**config.mk**
```make
export PLATFORM = asap7
export DESIGN_NAME = vga_sync_gen_flat
export DESIGN_NICKNAME = d
export VERILOG_FILES = /design/src/rtl/vga_sync_gen_if.sv /design/src/rtl/vga_sync_gen.sv /design/src/flat_wrapper.sv
export SDC_FILE = /design/constraint.sdc
export NUM_CORES = 1
export LEC_CHECK = 0
export ABC_CLOCK_PERIOD_IN_PS = 680
export BUFFER_PORTS_ARGS = -buffer_cell BUFx2_ASAP7_75t_R
export CAP_MARGIN = 10
export CORE_MARGIN = 1.5
export CORE_UTILIZATION = 55
export CORNER = BC
export DETAILED_ROUTE_END_ITERATION = 16
export PLACE_DENSITY = 0.76
export RECOVER_POWER = 100
export SLEW_MARGIN = 10
export SYNTH_ARGS = -nofsm -noshare
export SYNTH_HDL_FRONTEND = slang
export SYNTH_SLANG_ARGS = --single-unit
```
**constraint.sdc**
```tcl
# times in ps, capacitances in fF
create_clock -name clk -period 680 [get_ports clk]
set_clock_uncertainty 15 [all_clocks]
set_input_delay 102 -clock clk [delete_from_list [all_inputs] [get_ports clk]]
set_output_delay 102 -clock clk [all_outputs]
set_load 2 [all_outputs]
```
**src/rtl/vga_sync_gen_if.sv**
```systemverilog
// Timing bundle from the VGA sync generator to the pixel-graphics layers.
// The generator drives every signal; graphics layers only observe.
interface vga_sync_gen_if #(
    parameter int COORD_W = 10
);
    logic               p_tick;
    logic [COORD_W-1:0] pix_x;
    logic [COORD_W-1:0] pix_y;
    logic               video_on;
    logic               hsync;
    logic               vsync;
    logic               frame_start;

    modport master (
        output p_tick, pix_x, pix_y, video_on, hsync, vsync, frame_start
    );

    modport slave (
        input p_tick, pix_x, pix_y, video_on, hsync, vsync, frame_start
    );
endinterface

```
**src/rtl/vga_sync_gen.sv**
```systemverilog
// VGA timing source: pixel-tick divider, position counters and registered
// sync/blanking/frame-start flags that all update on the same clock edge.
module vga_sync_gen #(
    parameter int DVSR     = 2,
    parameter int HD       = 640,
    parameter int HF       = 16,
    parameter int HR       = 96,
    parameter int HB       = 48,
    parameter int VD       = 480,
    parameter int VF       = 10,
    parameter int VR       = 2,
    parameter int VB       = 33,
    parameter bit SYNC_POL = 1'b0,
    parameter int COORD_W  = 10
) (
    input  logic           clk,
    input  logic           reset_n,
    vga_sync_gen_if.master o_vga
);
    localparam int H_TOT = HD + HF + HR + HB;
    localparam int V_TOT = VD + VF + VR + VB;
    localparam int TW    = (DVSR > 1) ? $clog2(DVSR) : 1;

    localparam logic [TW-1:0]      TICK_LAST = TW'(DVSR - 1);
    localparam logic [TW-1:0]      TICK_ONE  = TW'(1);
    localparam logic [COORD_W-1:0] ONE       = COORD_W'(1);
    localparam logic [COORD_W-1:0] X_LAST    = COORD_W'(H_TOT - 1);
    localparam logic [COORD_W-1:0] Y_LAST    = COORD_W'(V_TOT - 1);
    localparam logic [COORD_W-1:0] X_DISP    = COORD_W'(HD);
    localparam logic [COORD_W-1:0] Y_DISP    = COORD_W'(VD);
    localparam logic [COORD_W-1:0] HS_BEG    = COORD_W'(HD + HF);
    localparam logic [COORD_W-1:0] HS_END    = COORD_W'(HD + HF + HR - 1);
    localparam logic [COORD_W-1:0] VS_BEG    = COORD_W'(VD + VF);
    localparam logic [COORD_W-1:0] VS_END    = COORD_W'(VD + VF + VR - 1);

    logic [TW-1:0]      r_tick_cnt;
    logic [TW-1:0]      w_tick_nxt;
    logic               r_p_tick;
    logic [COORD_W-1:0] r_pix_x;
    logic [COORD_W-1:0] r_pix_y;
    logic [COORD_W-1:0] w_x_nxt;
    logic [COORD_W-1:0] w_y_nxt;
    logic               w_x_wrap;
    logic               w_y_wrap;
    logic               w_hs_act;
    logic               w_vs_act;
    logic               w_vid_nxt;
    logic               r_hsync;
    logic               r_vsync;
    logic               r_video_on;
    logic               r_frame_start;

    always_comb begin
        w_tick_nxt = (r_tick_cnt == TICK_LAST) ? '0 : r_tick_cnt + TICK_ONE;
        w_x_wrap   = (r_pix_x == X_LAST);
        w_y_wrap   = (r_pix_y == Y_LAST);
        w_x_nxt    = r_pix_x;
        w_y_nxt    = r_pix_y;
        if (r_p_tick) begin
            if (w_x_wrap) begin
                w_x_nxt = '0;
                w_y_nxt = w_y_wrap ? '0 : r_pix_y + ONE;
            end else begin
                w_x_nxt = r_pix_x + ONE;
            end
        end
        // Flags are decoded from the next position so they land with it.
        w_hs_act  = (w_x_nxt >= HS_BEG) && (w_x_nxt <= HS_END);
        w_vs_act  = (w_y_nxt >= VS_BEG) && (w_y_nxt <= VS_END);
        w_vid_nxt = (w_x_nxt < X_DISP) && (w_y_nxt < Y_DISP);
    end

    always_ff @(posedge clk or negedge reset_n) begin
        if (!reset_n) begin
            r_tick_cnt    <= '0;
            r_p_tick      <= 1'b0;
            r_pix_x       <= '0;
            r_pix_y       <= '0;
            r_hsync       <= ~SYNC_POL;
            r_vsync       <= ~SYNC_POL;
            r_video_on    <= 1'b1;
            r_frame_start <= 1'b0;
        end else begin
            r_tick_cnt    <= w_tick_nxt;
            r_p_tick      <= (w_tick_nxt == TICK_LAST);
            r_pix_x       <= w_x_nxt;
            r_pix_y       <= w_y_nxt;
            r_hsync       <= w_hs_act ? SYNC_POL : ~SYNC_POL;
            r_vsync       <= w_vs_act ? SYNC_POL : ~SYNC_POL;
            r_video_on    <= w_vid_nxt;
            r_frame_start <= r_p_tick && w_x_wrap && w_y_wrap;
        end
    end

    assign o_vga.p_tick      = r_p_tick;
    assign o_vga.pix_x       = r_pix_x;
    assign o_vga.pix_y       = r_pix_y;
    assign o_vga.video_on    = r_video_on;
    assign o_vga.hsync       = r_hsync;
    assign o_vga.vsync       = r_vsync;
    assign o_vga.frame_start = r_frame_start;
endmodule

```
**src/flat_wrapper.sv**
```systemverilog
// flat-port wrapper written by rule: the top's interface ports become plain ports
module vga_sync_gen_flat 
#(
    parameter int DVSR     = 2,
    parameter int HD       = 640,
    parameter int HF       = 16,
    parameter int HR       = 96,
    parameter int HB       = 48,
    parameter int VD       = 480,
    parameter int VF       = 10,
    parameter int VR       = 2,
    parameter int VB       = 33,
    parameter bit SYNC_POL = 1'b0,
    parameter int COORD_W  = 10
)
  (clk, reset_n, o_vga_p_tick, o_vga_pix_x, o_vga_pix_y, o_vga_video_on, o_vga_hsync, o_vga_vsync, o_vga_frame_start);
  vga_sync_gen_if #(.COORD_W(COORD_W)) o_vga_i ();
  input  logic clk;
  input  logic reset_n;
  output wire logic [$bits(o_vga_i.p_tick)-1:0] o_vga_p_tick;
  output wire logic [$bits(o_vga_i.pix_x)-1:0] o_vga_pix_x;
  output wire logic [$bits(o_vga_i.pix_y)-1:0] o_vga_pix_y;
  output wire logic [$bits(o_vga_i.video_on)-1:0] o_vga_video_on;
  output wire logic [$bits(o_vga_i.hsync)-1:0] o_vga_hsync;
  output wire logic [$bits(o_vga_i.vsync)-1:0] o_vga_vsync;
  output wire logic [$bits(o_vga_i.frame_start)-1:0] o_vga_frame_start;
  assign o_vga_p_tick = o_vga_i.p_tick;
  assign o_vga_pix_x = o_vga_i.pix_x;
  assign o_vga_pix_y = o_vga_i.pix_y;
  assign o_vga_video_on = o_vga_i.video_on;
  assign o_vga_hsync = o_vga_i.hsync;
  assign o_vga_vsync = o_vga_i.vsync;
  assign o_vga_frame_start = o_vga_i.frame_start;
  vga_sync_gen #(.DVSR(DVSR), .HD(HD), .HF(HF), .HR(HR), .HB(HB), .VD(VD), .VF(VF), .VR(VR), .VB(VB), .SYNC_POL(SYNC_POL), .COORD_W(COORD_W)) u_core (.clk(clk), .reset_n(reset_n), .o_vga(o_vga_i));
endmodule
```
=== Word level (Yosys, flattened, before mapping) ===
Cells that the tools add are included.

* Input bits: 2
* Logic and storage cells: 31
* Register bits after elaboration: 25
* Output and inout bits: 25

* Mux-type cells: 8
* Reductions and logical operators: 5
* $add $sub $neg: 3
* Eq/ne operators: 2
* Order comparisons: 6

{| class="wikitable"
|+ Operators by type and width
! kind !! count
|-
| 10-bit 2-to-1 mux || 5
|-
| 10-bit by 1-bit adder with 10-bit output, second input constant || 2
|-
| 10-bit == test, second input constant || 2
|-
| 10-bit greater-or-equal comparator, second input constant || 1
|-
| 10-bit by 9-bit greater-or-equal comparator with 1-bit output, second input constant || 1
|-
| 10-bit <= comparator, second input constant || 1
|-
| 10-bit by 9-bit <= comparator with 1-bit output, second input constant || 1
|-
| 10-bit < comparator, second input constant || 1
|-
| 10-bit by 9-bit < comparator with 1-bit output, second input constant || 1
|-
| 1-bit logical AND || 5
|-
| 1-bit 2-to-1 mux || 3
|-
| 1-bit adder, second input constant || 1
|}

=== Logic depth before layout (Yosys ltp) ===
Gate-level depths: netlist (run 1).

* Word-level depth: 7
* Depth in mapped cells: 7
* Depth with buffers taken out: 5

=== Worst setup path before layout (run 1) ===
Ideal clock, no wire load.

* Path type: register to register
* Start: register u_core.r_pix_x[0], in the netlist u_core.o_vga.pix_x[0]
* End: register u_core.r_pix_y[8], in the netlist u_core.o_vga.pix_y[8]
* Stages on the path, launching flop included: 7
* Setup slack: 447.6 ps
* Setup time: 15.3 ps
* Clock period less this slack: 232.4 ps
* Required time: 649.7 ps
* Data arrival time: 202.0 ps
* Path buffers: 1
* Cell sequence: DFFASRHQNx1 -> OR5x1 -> BUFx3 -> OR4x2 -> OR3x1 -> OR3x1 -> XNOR2x1

* Longest elaborated chain between the ends: 3

{| class="wikitable"
|+ RTL lines
! item !! RTL line !! RTL
|-
| start, declared || vga_sync_gen.sv:39 || <nowiki>logic [COORD_W-1:0] r_pix_x;</nowiki>
|-
| start signal, assigned || vga_sync_gen.sv:86 || <nowiki>r_pix_x <= w_x_nxt;</nowiki>
|-
| 10-bit == test || vga_sync_gen.sv:55 || <nowiki>w_x_wrap = (r_pix_x == X_LAST);</nowiki>
|-
| 10-bit 2-to-1 mux || vga_sync_gen.sv:60 || <nowiki>if (w_x_wrap) begin</nowiki>
|-
| 10-bit 2-to-1 mux || vga_sync_gen.sv:59 || <nowiki>if (r_p_tick) begin</nowiki>
|-
| named net u_core.w_y_nxt[8] || vga_sync_gen.sv:42 || <nowiki>logic [COORD_W-1:0] w_y_nxt;</nowiki>
|-
| end signal, assigned || vga_sync_gen.sv:87 || <nowiki>r_pix_y <= w_y_nxt;</nowiki>
|-
| end, declared || vga_sync_gen.sv:40 || <nowiki>logic [COORD_W-1:0] r_pix_y;</nowiki>
|}

The timed path passes the listed nets, and every way through them passes these cells.

=== Worst setup path after layout (run 1) ===
* Start: register u_core.r_pix_x[8], in the netlist u_core.o_vga.pix_x[8]
* End: output port o_vga_pix_x[8]

{| class="wikitable"
|+ RTL lines
! item !! RTL line !! RTL
|-
| end, declared || flat_wrapper.sv:21 || <nowiki>output wire logic [$bits(o_vga_i.pix_x)-1:0] o_vga_pix_x;</nowiki>
|}

No word-level cell between the ends.

==> results of run 1 <==
-- routing by layer --
metal  GRT usage  up-vias
M5       0.01497        0
M2        0.1173      730
M4       0.01873       20
M3        0.1201       78
M7             0        -
M1             -      504
M6             0        0
-- worst max-delay path by stage --
stage / start / end / slack, ps / depth (start not counted)
final: u_core.o_vga.pix_x[8] / o_vga_pix_x[8] / 417 / 2
after global routing: u_core.o_vga.pix_x[8] / o_vga_pix_x[8] / 411 / 2
after CTS: u_core.o_vga.pix_x[5] / o_vga_pix_x[5] / 424 / 2
after detailed placement: u_core.o_vga.pix_x[0] / u_core.o_vga.pix_y[8] / 437 / 5
after global placement: u_core.o_vga.pix_x[0] / u_core.o_vga.pix_y[8] / 440 / 5
after floorplan: u_core.o_vga.pix_x[0] / u_core.o_vga.pix_y[8] / 448 / 6
-- flip-flops by register name (all words and copies together), names as in the netlist --
name / count
u_core.o_vga.pix_x: 10
u_core.o_vga.pix_y: 10
u_core.o_vga.frame_start: 1
u_core.o_vga.hsync: 1
u_core.o_vga.video_on: 1
u_core.o_vga.vsync: 1
u_core.r_tick_cnt: 1
-- layout by cell type, fill, tap and decap left out --
cell / n
AND5x1_ASAP7_75t_R: 2
NOR3x1_ASAP7_75t_R: 1
XNOR2x2_ASAP7_75t_R: 6
AND2x2_ASAP7_75t_R: 6
AND4x1_ASAP7_75t_R: 2
OR4x1_ASAP7_75t_R: 7
OR5x1_ASAP7_75t_R: 4
AO32x1_ASAP7_75t_R: 1
BUFx2_ASAP7_75t_R: 30
AO21x1_ASAP7_75t_R: 5
NOR2x1_ASAP7_75t_R: 3
OAI21x1_ASAP7_75t_R: 6
TIEHIx1_ASAP7_75t_R: 25
OA22x2_ASAP7_75t_R: 1
AND3x1_ASAP7_75t_R: 2
OA211x2_ASAP7_75t_R: 1
AOI21x1_ASAP7_75t_R: 1
DFFASRHQNx1_ASAP7_75t_R: 25
OR2x2_ASAP7_75t_R: 2
XOR2x2_ASAP7_75t_R: 1
OA21x2_ASAP7_75t_R: 2
XNOR2x1_ASAP7_75t_R: 4
NOR2x2_ASAP7_75t_R: 1
NAND2x1_ASAP7_75t_R: 2
NAND3x1_ASAP7_75t_R: 1
INVx1_ASAP7_75t_R: 31
OR3x1_ASAP7_75t_R: 11
-- final cells by class --
cell class | instances | area [um2]
timing repair buffer | 26 | 1.895
fill | 177 | 10.02
sequential | 25 | 9.477
inverter | 31 | 1.356
multi-input combinational | 72 | 8.019
tie | 25 | 1.094
tap | 42 | 1.225
clock buffer | 4 | 0.2916
-- through the flow --
stage / instance area [um2] / setup WS [ps] / cells
6_report: 23.36 / 417.1 / 225
4_1_cts: 23.39 / 423.9 / 225
3_3_place_gp: 23.09 / 440.0 / 221
2_1_floorplan: 20.44 / 447.6 / 159
5_1_grt: 23.36 / 411.0 / 225
3_5_place_dp: 23.09 / 436.8 / 221
-- kinds of logic (layout without fill, tap and decap cells) --
logic type | count (synthesis) | after routing | share of synthesized area
AOI/OAI and AO/OA | 17 | 17 | 0.09474
xor gates and xnor gates | 11 | 11 | 0.09398
buffers and inverters | 37 | 61 | 0.09474
DFF | 25 | 25 | 0.4887
other | 1 | 25 | 0.002256
and+or+nand+nor | 44 | 44 | 0.2256
-- power by group --
group          total (mW)  switching, mW  internal [mW]  leakage [nW]
clock network      0.0239         0.0160        0.00792         0.174
logic             0.00249        0.00237       0.000108          8.67
registers          0.0340              0         0.0340          2.68
total              0.0604         0.0183         0.0420          11.5
-- worst reg2reg max path, stage delays in order (launching register included) --
cell and delay [ps]:
DFFASRHQNx1_ASAP7_75t_R 57, OR5x1_ASAP7_75t_R 52, OR4x1_ASAP7_75t_R 44, OR3x1_ASAP7_75t_R 32, OR3x1_ASAP7_75t_R 29, XNOR2x1_ASAP7_75t_R 11
==> flow_results.xml, run 1 <==
<?xml version="1.0" encoding="UTF-8"?>
<metrics>
  <group name="hold_path">
    <metric name="hold_class" unit="">reg -&gt; reg</metric>
    <metric name="min_path_cells" unit="">0</metric>
    <metric name="worstHoldEndpoint" unit="">u_core.r_tick_cnt</metric>
    <metric name="hp-start" unit="">u_core.r_tick_cnt</metric>
  </group>
  <group name="floorplanning">
    <metric name="start_util" unit="">0.5810</metric>
    <metric name="ioPinCount" unit="">27</metric>
    <metric name="core_region_area" unit="um2">33.37</metric>
    <metric name="die_y" unit="um">8.937</metric>
    <metric name="die_x" unit="um">8.937</metric>
    <metric name="die_area" unit="um2">79.87</metric>
    <metric name="placementRows" unit="">21</metric>
  </group>
  <group name="placed_design">
    <metric name="place.gp.congestion" unit="">0.5153</metric>
    <metric name="port_buffers" unit="">26</metric>
    <metric name="dp_hpwl" unit="um">280.9</metric>
  </group>
  <group name="global_routing">
    <metric name="grt_first_pass_wirelength" unit="um">576</metric>
    <metric name="global_route.usage.total" unit="">0.05578</metric>
    <metric name="grt_max_degree" unit="">26</metric>
    <metric name="globalRouteOverflowTotal" unit="">0</metric>
    <metric name="vias_in_the_first_global_route" unit="">1253</metric>
  </group>
  <group name="route">
    <metric name="wl_m2" unit="um">122</metric>
    <metric name="postRouteAntennaNets" unit="">0</metric>
    <metric name="wire_per_inst" unit="um">1.556</metric>
    <metric name="drtIter0Drc" unit="">50</metric>
    <metric name="average_via_count_per_standard_cell" unit="">5.920</metric>
    <metric name="drt-total-wl" unit="um">350</metric>
    <metric name="via_count" unit="">1332</metric>
    <metric name="uppermost_routed_layer" unit="">M5</metric>
    <metric name="drtPass1Iterations" unit="">3</metric>
    <metric name="dr_wl_m4" unit="um">29</metric>
    <metric name="dr_wl_m3" unit="um">184</metric>
    <metric name="drcViolationCount" unit="">0</metric>
  </group>
  <group name="final_layout">
    <metric name="antenna-diode-count" unit="">0</metric>
    <metric name="layout_stage_area_growth_over_the_synthesis_result" unit="%">20.45</metric>
    <metric name="final_net_count" unit="">186</metric>
    <metric name="drive_gt1_frac" unit="">0.2732</metric>
    <metric name="final_core_util" unit="">0.6999</metric>
  </group>
  <group name="worst_setup_path">
    <metric name="critical_path.top_delay_family" unit="">flip-flops</metric>
    <metric name="critical_path.slowest_cell" unit="">DFFASRHQNx1_ASAP7_75t_R</metric>
    <metric name="setup.worst_path.start_class" unit="">flop</metric>
    <metric name="critPathMaxStageDelay" unit="ps">67</metric>
    <metric name="criticalPathCategory" unit="">reg -&gt; out</metric>
    <metric name="crit_path_max_fanout" unit="">8</metric>
    <metric name="critical_path.n_buffers_inverters" unit="">2</metric>
    <metric name="reg2reg_depth" unit="">5</metric>
    <metric name="crit_path_cell_trace" unit="">INVx1 -&gt; BUFx2</metric>
    <metric name="regToRegEndpoint" unit="">u_core.o_vga.pix_y[8]</metric>
    <metric name="worst-endpoint-required" unit="ps">563</metric>
    <metric name="critical_path_arrival" unit="ps">146</metric>
    <metric name="worst-r2r-setup-slack" unit="ps">429</metric>
    <metric name="worst_r2r_startpoint" unit="">u_core.o_vga.pix_x[0]</metric>
    <metric name="timing.critical_path.to_type" unit="">output pin</metric>
  </group>
  <group name="logic_synthesis">
    <metric name="synth-async-reset-ratio" unit="">1.000</metric>
    <metric name="synth_seq_cells" unit="">25</metric>
    <metric name="syn_area_per_cell" unit="um2">0.1436</metric>
    <metric name="post_synth_instance_area" unit="um2">19.39</metric>
    <metric name="ys_seq_area_frac" unit="">0.4887</metric>
    <metric name="synth_cells" unit="">135</metric>
    <metric name="commonest_cells_in_the_synthesized_netlist" unit="">INVx1_ASAP7_75t_R (30), DFFASRHQNx1_ASAP7_75t_R (25), OR3x1_ASAP7_75t_R (11)</metric>
    <metric name="post-synth-top-area-cell" unit="">DFFASRHQNx1_ASAP7_75t_R</metric>
    <metric name="post_synth_main_area_contributors" unit="">DFFASRHQNx1_ASAP7_75t_R (49%), INVx1_ASAP7_75t_R (6.8%), OR3x1_ASAP7_75t_R (5.0%)</metric>
    <metric name="yosys.area.top_type_share" unit="">0.4887</metric>
    <metric name="synth.lib_cells_used.distinct" unit="">30</metric>
    <metric name="synth.yosys.warnings" unit="">1</metric>
    <metric name="synth_flop_cell" unit="">DFFASRHQNx1_ASAP7_75t_R</metric>
    <metric name="yosysMostFrequentCell" unit="">INVx1_ASAP7_75t_R</metric>
  </group>
  <group name="clock_tree">
    <metric name="cts.sinks" unit="">25</metric>
    <metric name="cts-root-buf" unit="">BUFx2_ASAP7_75t_R</metric>
    <metric name="clk-insertion-delay-late" unit="ps">37</metric>
    <metric name="cts-buffers-inserted" unit="">3</metric>
    <metric name="post_cts.resized_instances" unit="">0</metric>
    <metric name="cts-root-to-sink-buffers" unit="">2</metric>
    <metric name="post_cts_hold_buffer_count" unit="">0</metric>
    <metric name="cts_tree" unit="">built</metric>
    <metric name="cts_htree_levels" unit="">1</metric>
    <metric name="postCtsSetupRepairBufs" unit="">0</metric>
    <metric name="clk_transition_reported_paths" unit="ps">30</metric>
  </group>
  <group name="timing">
    <metric name="fmax" unit="MHz">3803</metric>
    <metric name="rsz0062_at_grt" unit="">false</metric>
    <metric name="finalSetupViolCount" unit="">0</metric>
    <metric name="final_count_of_pins_violating_max_slew" unit="">0</metric>
    <metric name="post-route-min-period" unit="ps">262.9</metric>
    <metric name="maxSlewHeadroom" unit="">0.7436</metric>
    <metric name="finalHoldViolCount" unit="">0</metric>
    <metric name="period_utilization_post_route" unit="">0.3867</metric>
    <metric name="worst_slew_pin_slew" unit="ps">82.06</metric>
    <metric name="final.setup.tns" unit="ps">0</metric>
    <metric name="hold-worst-slack" unit="ps">26.09</metric>
  </group>
  <group name="pwr">
    <metric name="worst_ir_drop_vdd" unit="V">0.001929</metric>
    <metric name="fin_total_pwr" unit="uW">60.38</metric>
    <metric name="p_leak" unit="nW">11.53</metric>
    <metric name="pwr_density_cell" unit="mW/mm2">2585</metric>
  </group>
  <group name="run">
    <metric name="max-cap-violations" unit="">0</metric>
  </group>
  <group name="outcome">
    <metric name="status" unit="">completed</metric>
  </group>
</metrics>
Note: power is estimated with default switching activity, not from simulation.
==> inputs of run 2 (changes only) <==
ABC_AREA = 1   (was unset)
ABC_CLOCK_PERIOD_IN_PS = 240   (was 680)
CORE_UTILIZATION = 52   (was 55)
PLACE_DENSITY = 0.74   (was 0.76)
clock period = 240 ps   (was 680 ps; I/O delays follow)
==> flow_results.xml, run 2 <==
<?xml version="1.0" encoding="UTF-8"?>
<metrics>
  <group name="clock_tree">
    <metric name="clk_transition_reported_paths" unit="ps">32</metric>
    <metric name="cts.sinks" unit="">25</metric>
    <metric name="cts_tree" unit="">built</metric>
    <metric name="cts-root-buf" unit="">BUFx2_ASAP7_75t_R</metric>
    <metric name="clk-insertion-delay-late" unit="ps">37</metric>
    <metric name="cts_htree_levels" unit="">1</metric>
    <metric name="cts-buffers-inserted" unit="">3</metric>
    <metric name="cts-root-to-sink-buffers" unit="">2</metric>
  </group>
  <group name="pwr">
    <metric name="worst_ir_drop_vdd" unit="V">0.002204</metric>
    <metric name="fin_total_pwr" unit="uW">198.6</metric>
    <metric name="p_leak" unit="nW">15.40</metric>
    <metric name="pwr_density_cell" unit="mW/mm2">6872</metric>
  </group>
  <group name="logic_synthesis">
    <metric name="synth-xor-area-share" unit="">0.06070</metric>
    <metric name="ys_seq_area_frac" unit="">0.3985</metric>
    <metric name="post_synth_instance_area" unit="um2">23.78</metric>
    <metric name="synth_comb_area_leader" unit="">simple AND/OR/NAND/NOR gates</metric>
    <metric name="commonest_cells_in_the_synthesized_netlist" unit="">INVx1_ASAP7_75t_R (33), DFFASRHQNx1_ASAP7_75t_R (25), NAND2x1_ASAP7_75t_R (18)</metric>
    <metric name="yosys.area_share.adder" unit="">0</metric>
    <metric name="synth_cells" unit="">166</metric>
    <metric name="yosys.area.top_type_share" unit="">0.3985</metric>
    <metric name="post_synthesis_compound_gate_area_fraction" unit="">0.07235</metric>
    <metric name="synthSimpleGateAreaFrac" unit="">0.3832</metric>
    <metric name="synth_seq_cells" unit="">25</metric>
    <metric name="post_synth_main_area_contributors" unit="">DFFASRHQNx1_ASAP7_75t_R (40%), NOR2x2_ASAP7_75t_R (8.6%), NAND2x1_ASAP7_75t_R (6.6%)</metric>
    <metric name="synth_flop_cell" unit="">DFFASRHQNx1_ASAP7_75t_R</metric>
    <metric name="post-synth-top-area-cell" unit="">DFFASRHQNx1_ASAP7_75t_R</metric>
    <metric name="yosysMostFrequentCell" unit="">INVx1_ASAP7_75t_R</metric>
    <metric name="synth.lib_cells_used.distinct" unit="">25</metric>
    <metric name="synth-async-reset-ratio" unit="">1.000</metric>
    <metric name="syn_area_per_cell" unit="um2">0.1433</metric>
    <metric name="synth.yosys.warnings" unit="">1</metric>
  </group>
  <group name="global_routing">
    <metric name="vias_in_the_first_global_route" unit="">1451</metric>
    <metric name="grt_max_degree" unit="">26</metric>
    <metric name="globalRouteOverflowTotal" unit="">0</metric>
    <metric name="grt_first_pass_wirelength" unit="um">678</metric>
    <metric name="global_route.usage.total" unit="">0.05376</metric>
  </group>
  <group name="route">
    <metric name="postRouteAntennaNets" unit="">0</metric>
    <metric name="average_via_count_per_standard_cell" unit="">5.276</metric>
    <metric name="drcViolationCount" unit="">0</metric>
    <metric name="drtIter0Drc" unit="">34</metric>
    <metric name="wire_per_inst" unit="um">1.433</metric>
    <metric name="via_count" unit="">1451</metric>
    <metric name="drt-total-wl" unit="um">394</metric>
    <metric name="drtPass1Iterations" unit="">2</metric>
  </group>
  <group name="floorplanning">
    <metric name="die_y" unit="um">9.762</metric>
    <metric name="die_x" unit="um">9.762</metric>
    <metric name="ioPinCount" unit="">27</metric>
    <metric name="die_area" unit="um2">95.30</metric>
    <metric name="start_util" unit="">0.5437</metric>
    <metric name="core_region_area" unit="um2">43.74</metric>
    <metric name="placementRows" unit="">24</metric>
  </group>
  <group name="worst_setup_path">
    <metric name="crit_path_max_fanout" unit="">8</metric>
    <metric name="worst-r2r-setup-slack" unit="ps">12</metric>
    <metric name="reg2reg_depth" unit="">9</metric>
    <metric name="criticalPathCategory" unit="">reg -&gt; reg</metric>
    <metric name="worst-endpoint-required" unit="ps">250</metric>
    <metric name="worst_r2r_startpoint" unit="">u_core.o_vga.pix_x[1]</metric>
    <metric name="critical_path_arrival" unit="ps">238</metric>
    <metric name="regToRegEndpoint" unit="">u_core.o_vga.vsync</metric>
    <metric name="timing.critical_path.to_type" unit="">flop</metric>
    <metric name="setup.worst_path.start_class" unit="">flop</metric>
  </group>
  <group name="timing">
    <metric name="final_critical_path_setup_slack" unit="ps">12.01</metric>
    <metric name="worst_slew_pin_slew" unit="ps">86.44</metric>
    <metric name="finalSetupViolCount" unit="">0</metric>
    <metric name="rsz0062_at_grt" unit="">false</metric>
    <metric name="post-route-min-period" unit="ps">228.0</metric>
    <metric name="period_utilization_post_route" unit="">0.9500</metric>
    <metric name="final_count_of_pins_violating_max_slew" unit="">0</metric>
    <metric name="final.setup.tns" unit="ps">0</metric>
    <metric name="hold-worst-slack" unit="ps">1.574</metric>
    <metric name="finalHoldViolCount" unit="">0</metric>
    <metric name="fmax" unit="MHz">4386</metric>
    <metric name="maxSlewHeadroom" unit="">0.7299</metric>
  </group>
  <group name="final_layout">
    <metric name="final_core_util" unit="">0.6607</metric>
    <metric name="design_area" unit="um2">28.90</metric>
    <metric name="antenna-diode-count" unit="">0</metric>
    <metric name="post_layout_nonfiller_instances" unit="">275</metric>
    <metric name="final_net_count" unit="">230</metric>
    <metric name="final_cell_mix" unit="">INVx1_ASAP7_75t_R (37), BUFx2_ASAP7_75t_R (37), DFFASRHQNx1_ASAP7_75t_R (25), TIEHIx1_ASAP7_75t_R (25), NAND2x1_ASAP7_75t_R (18)</metric>
    <metric name="drive_gt1_frac" unit="">0.3436</metric>
    <metric name="layout_stage_area_growth_over_the_synthesis_result" unit="%">21.52</metric>
  </group>
  <group name="placed_design">
    <metric name="placed_area" unit="um2">28.39</metric>
    <metric name="dp_hpwl" unit="um">341.2</metric>
    <metric name="place.gp.congestion" unit="">0.5172</metric>
    <metric name="dp.cells" unit="">267</metric>
    <metric name="dpl_worst_slack" unit="ps">9.952</metric>
    <metric name="port_buffers" unit="">26</metric>
  </group>
  <group name="outcome">
    <metric name="status" unit="">completed</metric>
  </group>
  <group name="run">
    <metric name="max-cap-violations" unit="">0</metric>
  </group>
  <group name="hold_path">
    <metric name="hold_class" unit="">in -&gt; async</metric>
  </group>
</metrics>
[run 2: worst max path at each step]
stage / start / end / slack (ps) / cells past startpoint
after detailed placement: u_core.o_vga.pix_x[0] / u_core.o_vga.vsync / 10 / 8
after CTS: u_core.o_vga.pix_x[0] / u_core.o_vga.vsync / 4 / 8
final: u_core.o_vga.pix_x[1] / u_core.o_vga.vsync / 12 / 9
after global routing: u_core.o_vga.pix_x[0] / u_core.o_vga.vsync / 4 / 8
after global placement: u_core.o_vga.pix_x[0] / u_core.o_vga.video_on / 17 / 8
after floorplan: u_core.r_tick_cnt / u_core.o_vga.video_on / 19 / 8
[run 2: cell families after synthesis]
logic type             Yosys count
flip-flops                      25
XOR/XNOR                         9
AO/OA/AOI/OAI                   16
buffers and inverters           41
other                            1
AND/OR/NAND/NOR                 74
[run 2: per-layer routing]
layer | wire, um | vias up | share of wire | GRT usage
M1 | - | 591 | - | -
M2 | 152 | 778 | 0.39 | 0.1192
M3 | 207 | 65 | 0.53 | 0.1115
M4 | 25 | 17 | 0.063 | 0.01593
M5 | 8 | 0 | 0.020 | 0.01302
M6 | 0 | 0 | 0 | 0
M7 | 0 | - | 0 | 0
[run 2: final cells by class]
type | count | area (um2)
Tap cell | 48 | 1.400
Clock buffer | 4 | 0.4520
Sequential cell | 25 | 9.477
Tie cell | 25 | 1.094
Inverter | 40 | 1.837
Multi-Input combinational cell | 99 | 12.16
Timing Repair Buffer | 34 | 2.479
Fill cell | 263 | 14.84
[run 2: where the power goes]
part / leakage, nW / switching, mW / internal (mW) / total [mW]
registers: 2.68 / 0 / 0.0963 / 0.0963
logic: 12.4 / 0.00678 / 0.000576 / 0.00737
clock network: 0.359 / 0.0493 / 0.0456 / 0.0949
total: 15.4 / 0.0561 / 0.142 / 0.199
[run 2: critical path, stage by stage (launching register included)]
cell	delay (ps)
DFFASRHQNx1_ASAP7_75t_R	60
NOR2x2_ASAP7_75t_R	15
NAND2x2_ASAP7_75t_R	16
NOR2x2_ASAP7_75t_R	11
NAND2x2_ASAP7_75t_R	21
NOR2x1_ASAP7_75t_R	24
INVx3_ASAP7_75t_R	11
AND3x4_ASAP7_75t_R	21
NOR2x2_ASAP7_75t_R	10
NAND2x2_ASAP7_75t_R	7
[run 2: repair_timing]
action,CTS,global route
hold buffers,1,0
endpoints found under the setup margin,0,2
gates resized for setup,0,0
setup buffers,0,3
hold endpoints to repair,22,0
==> inputs of run 3 (changes only) <==
ABC_AREA = unset   (was 1)
CORE_UTILIZATION = 50   (was 52)
PLACE_DENSITY = 0.73   (was 0.74)
==> flow_results.xml, run 3 (synthesized netlist as in run 1, its figures left out) <==
<?xml version="1.0" encoding="UTF-8"?>
<metrics>
  <group name="outcome">
    <metric name="status" unit="">completed</metric>
  </group>
  <group name="global_routing">
    <metric name="vias_in_the_first_global_route" unit="">1319</metric>
    <metric name="grt_first_pass_wirelength" unit="um">597</metric>
    <metric name="globalRouteOverflowTotal" unit="">0</metric>
    <metric name="global_route.usage.total" unit="">0.05244</metric>
    <metric name="grt_max_degree" unit="">26</metric>
  </group>
  <group name="worst_setup_path">
    <metric name="critical_path.top_delay_family" unit="">simple AND/OR/NAND/NOR gates</metric>
    <metric name="setup.worst_path.start_class" unit="">flop</metric>
    <metric name="critical-path-top-cell-by-count" unit="">OR3x1_ASAP7_75t_R</metric>
    <metric name="crit_path_max_fanout" unit="">5</metric>
    <metric name="critical_path.n_buffers_inverters" unit="">0</metric>
    <metric name="critical_path_arrival" unit="ps">241</metric>
    <metric name="worst-endpoint-required" unit="ps">249</metric>
    <metric name="crit_path_cell_trace" unit="">OR5x1 -&gt; OR4x2 -&gt; OR3x1 -&gt; OR3x1 -&gt; XNOR2x1</metric>
    <metric name="critical_path.slowest_cell" unit="">DFFASRHQNx1_ASAP7_75t_R</metric>
    <metric name="timing.critical_path.to_type" unit="">flop</metric>
    <metric name="criticalPathCategory" unit="">reg -&gt; reg</metric>
    <metric name="critPathMaxStageDelay" unit="ps">50</metric>
  </group>
  <group name="floorplanning">
    <metric name="ioPinCount" unit="">27</metric>
    <metric name="start_util" unit="">0.5257</metric>
    <metric name="die_area" unit="um2">85.14</metric>
    <metric name="die_y" unit="um">9.227</metric>
    <metric name="core_region_area" unit="um2">36.89</metric>
    <metric name="die_x" unit="um">9.227</metric>
    <metric name="placementRows" unit="">22</metric>
  </group>
  <group name="timing">
    <metric name="post-route-min-period" unit="ps">231.8</metric>
    <metric name="worst_slew_pin_slew" unit="ps">80.97</metric>
    <metric name="maxSlewHeadroom" unit="">0.7470</metric>
    <metric name="finalHoldViolCount" unit="">0</metric>
    <metric name="period_utilization_post_route" unit="">0.9659</metric>
    <metric name="fmax" unit="MHz">4314</metric>
    <metric name="final_count_of_pins_violating_max_slew" unit="">0</metric>
    <metric name="rsz0062_at_grt" unit="">false</metric>
    <metric name="final.setup.tns" unit="ps">0</metric>
    <metric name="hold-worst-slack" unit="ps">3.413</metric>
    <metric name="finalSetupViolCount" unit="">0</metric>
  </group>
  <group name="route">
    <metric name="drcViolationCount" unit="">0</metric>
    <metric name="drtPass1Iterations" unit="">3</metric>
    <metric name="wire_per_inst" unit="um">1.479</metric>
    <metric name="via_count" unit="">1360</metric>
    <metric name="drt-total-wl" unit="um">355</metric>
    <metric name="drtIter0Drc" unit="">22</metric>
    <metric name="postRouteAntennaNets" unit="">0</metric>
    <metric name="average_via_count_per_standard_cell" unit="">5.667</metric>
  </group>
  <group name="clock_tree">
    <metric name="cts-buffers-inserted" unit="">3</metric>
    <metric name="cts-root-to-sink-buffers" unit="">2</metric>
    <metric name="post_cts_hold_buffer_count" unit="">1</metric>
    <metric name="postCtsSetupRepairBufs" unit="">0</metric>
    <metric name="clk_transition_reported_paths" unit="ps">30</metric>
    <metric name="post_cts.resized_instances" unit="">0</metric>
    <metric name="clk-insertion-delay-late" unit="ps">36</metric>
    <metric name="cts_tree" unit="">built</metric>
    <metric name="cts.sinks" unit="">25</metric>
    <metric name="cts-root-buf" unit="">BUFx2_ASAP7_75t_R</metric>
    <metric name="cts_htree_levels" unit="">1</metric>
  </group>
  <group name="pwr">
    <metric name="internal-power" unit="uW">119.3</metric>
    <metric name="share_comb_of_total_power" unit="">0.043</metric>
    <metric name="pwr_density_cell" unit="mW/mm2">7060</metric>
    <metric name="share_clk_of_total_power" unit="">0.398</metric>
    <metric name="p_leak" unit="nW">12.86</metric>
    <metric name="power_switching" unit="uW">52.86</metric>
    <metric name="power.switching_fraction" unit="">0.3069</metric>
    <metric name="seq_power_share" unit="">0.559</metric>
    <metric name="worst_ir_drop_vdd" unit="V">0.002556</metric>
  </group>
  <group name="placed_design">
    <metric name="dp.cells" unit="">235</metric>
    <metric name="port_buffers" unit="">26</metric>
    <metric name="dp_hpwl" unit="um">287.3</metric>
    <metric name="place.gp.congestion" unit="">0.5139</metric>
    <metric name="placed_area" unit="um2">24.20</metric>
  </group>
  <group name="final_layout">
    <metric name="area.sequential" unit="um2">9.477</metric>
    <metric name="post_layout_nonfiller_instances" unit="">240</metric>
    <metric name="final_net_count" unit="">199</metric>
    <metric name="design_area" unit="um2">24.39</metric>
    <metric name="area_occupied_by_multi_input_gates" unit="um2">8.034</metric>
    <metric name="layout_commonest_cell" unit="">BUFx2_ASAP7_75t_R</metric>
    <metric name="drive_gt1_frac" unit="">0.3265</metric>
    <metric name="antenna-diode-count" unit="">0</metric>
    <metric name="filler_cell_count" unit="">213</metric>
    <metric name="final_cell_mix" unit="">BUFx2_ASAP7_75t_R (42), INVx1_ASAP7_75t_R (31), DFFASRHQNx1_ASAP7_75t_R (25), TIEHIx1_ASAP7_75t_R (25), OR3x1_ASAP7_75t_R (11)</metric>
    <metric name="layout_stage_area_growth_over_the_synthesis_result" unit="%">25.79</metric>
  </group>
  <group name="run">
    <metric name="max-cap-violations" unit="">0</metric>
  </group>
  <group name="hold_path">
    <metric name="hold_class" unit="">in -&gt; async</metric>
  </group>
</metrics>
==> run 3: cell count changes in the layout (fill, tap and decap cells not counted), moves of 5 or more <==
cell and delta:
XOR2x2_ASAP7_75t_R -8, NOR2x1_ASAP7_75t_R -11, NOR2x2_ASAP7_75t_R -11, OR4x1_ASAP7_75t_R +6, NAND2x1_ASAP7_75t_R -16, XNOR2x2_ASAP7_75t_R +6
BUFx2_ASAP7_75t_R +5, OR3x1_ASAP7_75t_R +11, INVx1_ASAP7_75t_R -6
==> run 3: final cells by class <==
cell class	count	area share
Multi-Input combinational cell	72	0.3293
Inverter	31	0.05559
Tie cell	25	0.04483
Timing Repair Buffer	39	0.1172
Sequential cell	25	0.3885
Clock buffer	4	0.01195
Tap cell	44	0.05260
==> run 3: power by group through the flow <==
stage | sequential [mW] | combinational [mW] | clock, mW
after CTS | 0.0963 | 0.00732 | 0.0705
final | 0.0963 | 0.00733 | 0.0685
after global routing | 0.0964 | 0.00804 | 0.0728
after global placement | 0.0996 | 0.00689 | 0
after detailed placement | 0.0996 | 0.00694 | 0
after floorplan | 0.0996 | 0.00347 | 0
==> run 3: through the flow <==
stage | utilization | total power, mW | setup slack, ps
floorplan | - | 0.1030 | 7.619
global placement | 0.6561 | 0.1065 | 17.52
detailed placement | 0.6561 | 0.1065 | 12.54
CTS | 0.6660 | 0.1742 | 7.287
global route | 0.6613 | 0.1772 | 2.595
finish | 0.6613 | 0.1722 | 8.180
==> run 3: path summary, 6_finish.rpt <==
check | from | end | slack (ps) | cells past startpoint
max | u_core.o_vga.pix_x[2] | u_core.o_vga.pix_y[8] | 8 | 5
min | reset_n | u_core.o_vga.frame_start | 3 | 2
max reg2reg | u_core.o_vga.pix_x[2] | u_core.o_vga.pix_y[8] | 8 | 5
min reg2reg | u_core.r_tick_cnt | u_core.r_tick_cnt | 32 | 1
max in group asynchronous | reset_n | u_core.o_vga.hsync | 166 | 2
min in group clk | u_core.r_tick_cnt | u_core.r_tick_cnt | 32 | 1
==> run 3: layer usage <==
layer / vias up / GRT usage / share of wire / wire length [um]
M1: 528 / - / - / -
M2: 739 / 0.1096 / 0.37 / 133
M3: 76 / 0.1093 / 0.51 / 182
M4: 17 / 0.02126 / 0.087 / 31
M5: 0 / 0.01419 / 0.023 / 8
M6: 0 / 0 / 0 / 0
M7: - / 0 / 0 / 0
